[src/rtl/alice_qubit_tx.sv]
// BB84 transmitter: draws bit/basis pairs from a Galois LFSR, ships them as qubits
// over a valid/ready channel, then sifts the stored frame against Bob's bases.
//
// state | meaning
// IDLE  | waiting for start; sifted_count holds last frame's result
// SEND  | presenting qubit tx_idx, recording it on each accepted transfer
// SIFT  | consuming Bob's bases in order, emitting key bits on basis match
// DONE  | one-cycle end-of-frame pulse, always returns to IDLE
module alice_qubit_tx #(
  parameter int          FRAME_LEN = 16,
  parameter logic [15:0] LFSR_SEED = 16'hACE1
) (
  input  logic       clk,
  input  logic       rst_n,
  input  logic       start,
  output logic [1:0] qubit_out,
  output logic       qubit_valid,
  input  logic       qubit_ready,
  input  logic       bob_basis,
  input  logic       bob_basis_valid,
  output logic       key_bit,
  output logic       key_valid,
  output logic [8:0] sifted_count,
  output logic       busy,
  output logic       done
);

  localparam int              IDX_W    = (FRAME_LEN > 1) ? $clog2(FRAME_LEN) : 1;
  localparam logic [IDX_W-1:0] LAST_IDX = IDX_W'(FRAME_LEN - 1);
  localparam logic [IDX_W-1:0] IDX_ONE  = IDX_W'(1);
  localparam logic [15:0]     TAP_MASK = 16'hB400;
  // An all-zero Galois LFSR would lock up, so a zero seed is replaced.
  localparam logic [15:0]     SEED_EFF = (LFSR_SEED == 16'h0000) ? 16'h0001 : LFSR_SEED;

  localparam logic [1:0] S_IDLE = 2'd0;
  localparam logic [1:0] S_SEND = 2'd1;
  localparam logic [1:0] S_SIFT = 2'd2;
  localparam logic [1:0] S_DONE = 2'd3;

  logic [1:0]           state_q, state_d;
  logic [15:0]          lfsr_q, lfsr_d;
  logic [15:0]          lfsr_next;
  logic [IDX_W-1:0]     tx_idx_q, tx_idx_d;
  logic [IDX_W-1:0]     rx_idx_q, rx_idx_d;
  logic [FRAME_LEN-1:0] bit_mem_q, bit_mem_d;
  logic [FRAME_LEN-1:0] basis_mem_q, basis_mem_d;
  logic                 key_bit_q, key_bit_d;
  logic                 key_valid_q, key_valid_d;
  logic [8:0]           sifted_count_q, sifted_count_d;

  assign lfsr_next = {1'b0, lfsr_q[15:1]} ^ (lfsr_q[0] ? TAP_MASK : 16'h0000);

  always_comb begin
    state_d        = state_q;
    lfsr_d         = lfsr_q;
    tx_idx_d       = tx_idx_q;
    rx_idx_d       = rx_idx_q;
    bit_mem_d      = bit_mem_q;
    basis_mem_d    = basis_mem_q;
    key_bit_d      = key_bit_q;
    key_valid_d    = 1'b0;
    sifted_count_d = sifted_count_q;

    case (state_q)
      S_IDLE: begin
        if (start) begin
          state_d        = S_SEND;
          tx_idx_d       = '0;
          rx_idx_d       = '0;
          sifted_count_d = '0;
        end
      end

      S_SEND: begin
        // qubit_valid is implied by the state, so ready alone completes a transfer.
        if (qubit_ready) begin
          bit_mem_d[tx_idx_q]   = lfsr_q[0];
          basis_mem_d[tx_idx_q] = lfsr_q[1];
          lfsr_d                = lfsr_next;
          if (tx_idx_q == LAST_IDX) begin
            state_d  = S_SIFT;
            tx_idx_d = '0;
          end else begin
            tx_idx_d = tx_idx_q + IDX_ONE;
          end
        end
      end

      S_SIFT: begin
        if (bob_basis_valid) begin
          if (bob_basis == basis_mem_q[rx_idx_q]) begin
            key_valid_d    = 1'b1;
            key_bit_d      = bit_mem_q[rx_idx_q];
            sifted_count_d = sifted_count_q + 9'd1;
          end
          if (rx_idx_q == LAST_IDX) begin
            state_d  = S_DONE;
            rx_idx_d = '0;
          end else begin
            rx_idx_d = rx_idx_q + IDX_ONE;
          end
        end
      end

      S_DONE: state_d = S_IDLE;

      default: state_d = S_IDLE;
    endcase
  end

  always_ff @(posedge clk or negedge rst_n) begin
    if (!rst_n) begin
      state_q        <= S_IDLE;
      lfsr_q         <= SEED_EFF;
      tx_idx_q       <= '0;
      rx_idx_q       <= '0;
      bit_mem_q      <= '0;
      basis_mem_q    <= '0;
      key_bit_q      <= 1'b0;
      key_valid_q    <= 1'b0;
      sifted_count_q <= '0;
    end else begin
      state_q        <= state_d;
      lfsr_q         <= lfsr_d;
      tx_idx_q       <= tx_idx_d;
      rx_idx_q       <= rx_idx_d;
      bit_mem_q      <= bit_mem_d;
      basis_mem_q    <= basis_mem_d;
      key_bit_q      <= key_bit_d;
      key_valid_q    <= key_valid_d;
      sifted_count_q <= sifted_count_d;
    end
  end

  // Qubit encoding {bit, basis}: 00 zero, 01 plus, 10 one, 11 minus.
  assign qubit_valid  = (state_q == S_SEND);
  assign qubit_out    = qubit_valid ? {lfsr_q[0], lfsr_q[1]} : 2'b00;
  assign busy         = (state_q == S_SEND) || (state_q == S_SIFT);
  assign done         = (state_q == S_DONE);
  assign key_bit      = key_bit_q;
  assign key_valid    = key_valid_q;
  assign sifted_count = sifted_count_q;

endmodule
[config.mk]
export PLATFORM = asap7
export DESIGN_NAME = alice_qubit_tx
export DESIGN_NICKNAME = d
export VERILOG_FILES = /design/src/rtl/alice_qubit_tx.sv
export SDC_FILE = /design/constraint.sdc
export NUM_CORES = 1
export LEC_CHECK = 0
export BUFFER_PORTS_ARGS = -buffer_cell BUFx4_ASAP7_75t_R
export CORE_ASPECT_RATIO = 1.75
export CORE_MARGIN = 0.5
export CORE_UTILIZATION = 60
export CORNER = BC
export CTS_BUF_LIST = BUFx2_ASAP7_75t_R
export CTS_CLUSTER_DIAMETER = 8
export DETAILED_ROUTE_END_ITERATION = 12
export GPL_TIMING_DRIVEN = 0
export PLACE_DENSITY = 0.8
export SYNTH_ARGS = -nofsm -noshare
export SYNTH_HDL_FRONTEND = slang
export SYNTH_SLANG_ARGS = --single-unit
[constraint.sdc]
# times in ps, capacitances in fF
create_clock -name clk -period 290 [get_ports clk]
set_input_delay 29 -clock clk [delete_from_list [all_inputs] [get_ports clk]]
set_output_delay 29 -clock clk [all_outputs]
set_load 1 [all_outputs]
==> impl_metrics.csv <==
group,metric,value,unit
layout,nets,486,
synth,ys_async_sr_fraction,1.00,
sta,rsz0062_at_grt,"no",
synth,synth-seq-area-share,0.481,
synth,ys_ff_latch,69,
sta,fin_crit,251,ps
sta,worst_slew_pin_slew,202,ps
grt,grt_max_degree,70,
pwr,peakVddDrop,4660,uV
layout,drive_gt1_frac,0.254,
sta,whs,1.38,ps
clock_tree,clock_latency,46,ps
layout,fillers,474,
grt,grt_use_total,0.121,
sta,slew_headroom,0.368,
drt,drtPass1Iterations,3,
grt,grt_pass1_wl,1.66,mm
layout,multi_input_area,24.7,um2
synth,syn-instance-count,379,
synth,synth_ff_type,"DFFASRHQNx1",
drt,drt_iter0_drc,59,
sta,maxSlewViolCount,0,
synth,synth_area,54.3,um2
setup_path,worstPathRequired,332,ps
drt,vias_per_cell,6.53,
clock_tree,cts_buffers,9,
die,die_w,8.19,um
synth,synth_cell_types,28,
status,outcome,"finished, final reports clean",
pwr,power.density,20100,nW/um2
setup_path,cp_max_fo,10,
layout,areaGrowthSynthToFinish,16.4,%
clock_tree,cts_root_buffer,"BUFx2",
clock_tree,cts_sinks,69,
sta,hold_viol_final,0,
die,die_area,111,um2
drt,wl_per_cell,1.78,um
drt,ant_nets,0,
setup_path,start_kind,"flip-flop",
setup_path,critPathArrivalTime,292,ps
clock_tree,postCtsSetupBuffers,0,
setup_path,r2r-end,"sifted_count[1]",
synth,yosys_warnings,1,
die,die_y,13.6,um
layout,final_cell_mix,"DFFASRHQNx1 (69), TIEHIx1 (69), AOI21x1 (43)",
drt,totalWireLength,1.03,mm
pwr,power.leakage,35.0,nW
die,rows,46,
sta,finalCritPeriodShare,0.864,
drt,drc,0,
setup_path,reg2reg_from,"rx_idx_q[0]",
setup_path,reg2reg_depth,9,
drt,vias,3762,
place,globalplace.congestion,0.581,
clock_tree,clk_pin_slew_worst_paths,24,ps
die,start_util,0.614,
sta,max_clock_freq,3.99,GHz
grt,first_global_vias,3616,
die,core,88.5,um2
setup_path,end_kind,"flip-flop",
sta,tns,0,ps
sta,setup_viol,0,
clock_tree,clockBufferDepth,2,
clock_tree,h-tree-depth,3,
setup_path,worstSetupPathType,"flip-flop to flip-flop",
clock_tree,cts_tree,"done",
grt,overflow,0,
layout,seqCellArea,26.2,um2
layout,diodes,0,
hold_path,min-delay-path-class,"input port to async pin",
place,place_hpwl,793,um
flow_run,drv_cap,0,
setup_path,timing.reg2reg.setup_slack,39,ps
synth,syn_avg_cell_area,0.143,um2
die,ios,22,
sta,fin_skew,4.14,ps
place,io_buffers,21,
sequential cells by signal (all words and copies together) (netlist names):
signal,cells
basis_mem_q,16
bit_mem_q,16
lfsr_q,16
sifted_count,9
rx_idx_q,4
tx_idx_q,4
state_q,2
key_bit,1
key_valid,1
worst max-delay path by stage:
stage | slack, ps | to | startpoint | cells past startpoint
floorplan | 60 | sifted_count[4] | rx_idx_q[0] | 9
global placement | 49 | sifted_count[6] | rx_idx_q[0] | 9
detailed placement | 47 | sifted_count[1] | rx_idx_q[0] | 9
CTS | 42 | sifted_count[1] | rx_idx_q[0] | 9
global route | 35 | sifted_count[1] | rx_idx_q[0] | 9
finish | 39 | sifted_count[1] | rx_idx_q[0] | 9
per-layer routing:
| layer | vias up | wire length [um] | global-route usage |
|---|---|---|---|
| M7 | - | 0 | 0 |
| M6 | 0 | 0 | 0 |
| M5 | 0 | 31 | 0.0450 |
| M4 | 23 | 57 | 0.0228 |
| M3 | 159 | 629 | 0.302 |
| M2 | 2166 | 310 | 0.213 |
| M1 | 1414 | - | - |
area by class of cell:
class,count,area share
clock inverters,3,0.00277
tie cells,69,0.0477
repair buffers,22,0.0350
multi-input cells,249,0.391
well taps,92,0.0424
flip-flops and latches,69,0.414
clock buffers,12,0.0138
plain buffers,22,0.0277
inverters,38,0.0263
through the flow:
| step | cell area (um2) | total power, W | util | setup WS [ps] | instances |
|---|---|---|---|---|---|
| final | 63.2 | 0.00127 | 0.714 | 39.5 | 576 |
| after detailed placement | 62.1 | 0.00110 | 0.702 | 46.8 | 560 |
| after global routing | 63.2 | 0.00131 | 0.714 | 35.3 | 576 |
| after CTS | 63.2 | 0.00127 | 0.714 | 41.8 | 575 |
| after global placement | 62.1 | 0.00110 | 0.702 | 49.1 | 560 |
| after floorplan | 57.3 | 0.000995 | - | 59.9 | 447 |
where the power goes:
part | internal, W | switching (W)
Combinational | 0.000253 | 0.000291
Sequential | 0.000463 | 0.0000897
Clock | 0.0000575 | 0.000119
Total | 0.000774 | 0.000500
cell usage after synthesis (6+ instances only):
| master | n | area (um2) |
|---|---|---|
| DFFASRHQNx1 | 69 | 26.2 |
| AOI21x1 | 43 | 5.02 |
| AND3x1 | 41 | 3.59 |
| INVx1 | 38 | 1.66 |
| AND2x2 | 34 | 2.97 |
| NAND2x1 | 30 | 2.62 |
| BUFx2 | 20 | 1.46 |
| AO21x1 | 17 | 1.49 |
| OR3x1 | 16 | 1.40 |
| NOR2x1 | 12 | 1.05 |
| OA211x2 | 9 | 1.05 |
| OA21x2 | 9 | 0.919 |
| OR4x1 | 7 | 0.714 |
| AO32x1 | 6 | 0.700 |
kinds of logic (layout without fill, tap and decap cells):
group / count (synthesis) / after routing / share of synthesized area
simple gates: 150 / 150 / 0.246
compound gates: 94 / 94 / 0.194
flops: 69 / 69 / 0.481
buf+inv: 60 / 97 / 0.0628
xor+xnor: 5 / 5 / 0.0150
other cells: 1 / 69 / 0.000805
worst max-delay path, stage by stage (launching register included):
cell,delay [ps]
DFFASRHQNx1,50
BUFx6f,20
AND2x2,16
AO21x1,16
AO221x1,21
OA33x2,30
XNOR2x1,21
BUFx6f,19
OR4x1,27
AO32x1,23
repair_timing:
action                    4_1_cts  5_1_grt
resized for setup               0        0
hold buffers                    0        1
hold endpoints to repair        0        2
No activity file was read; power rests on OpenSTA's default activity.
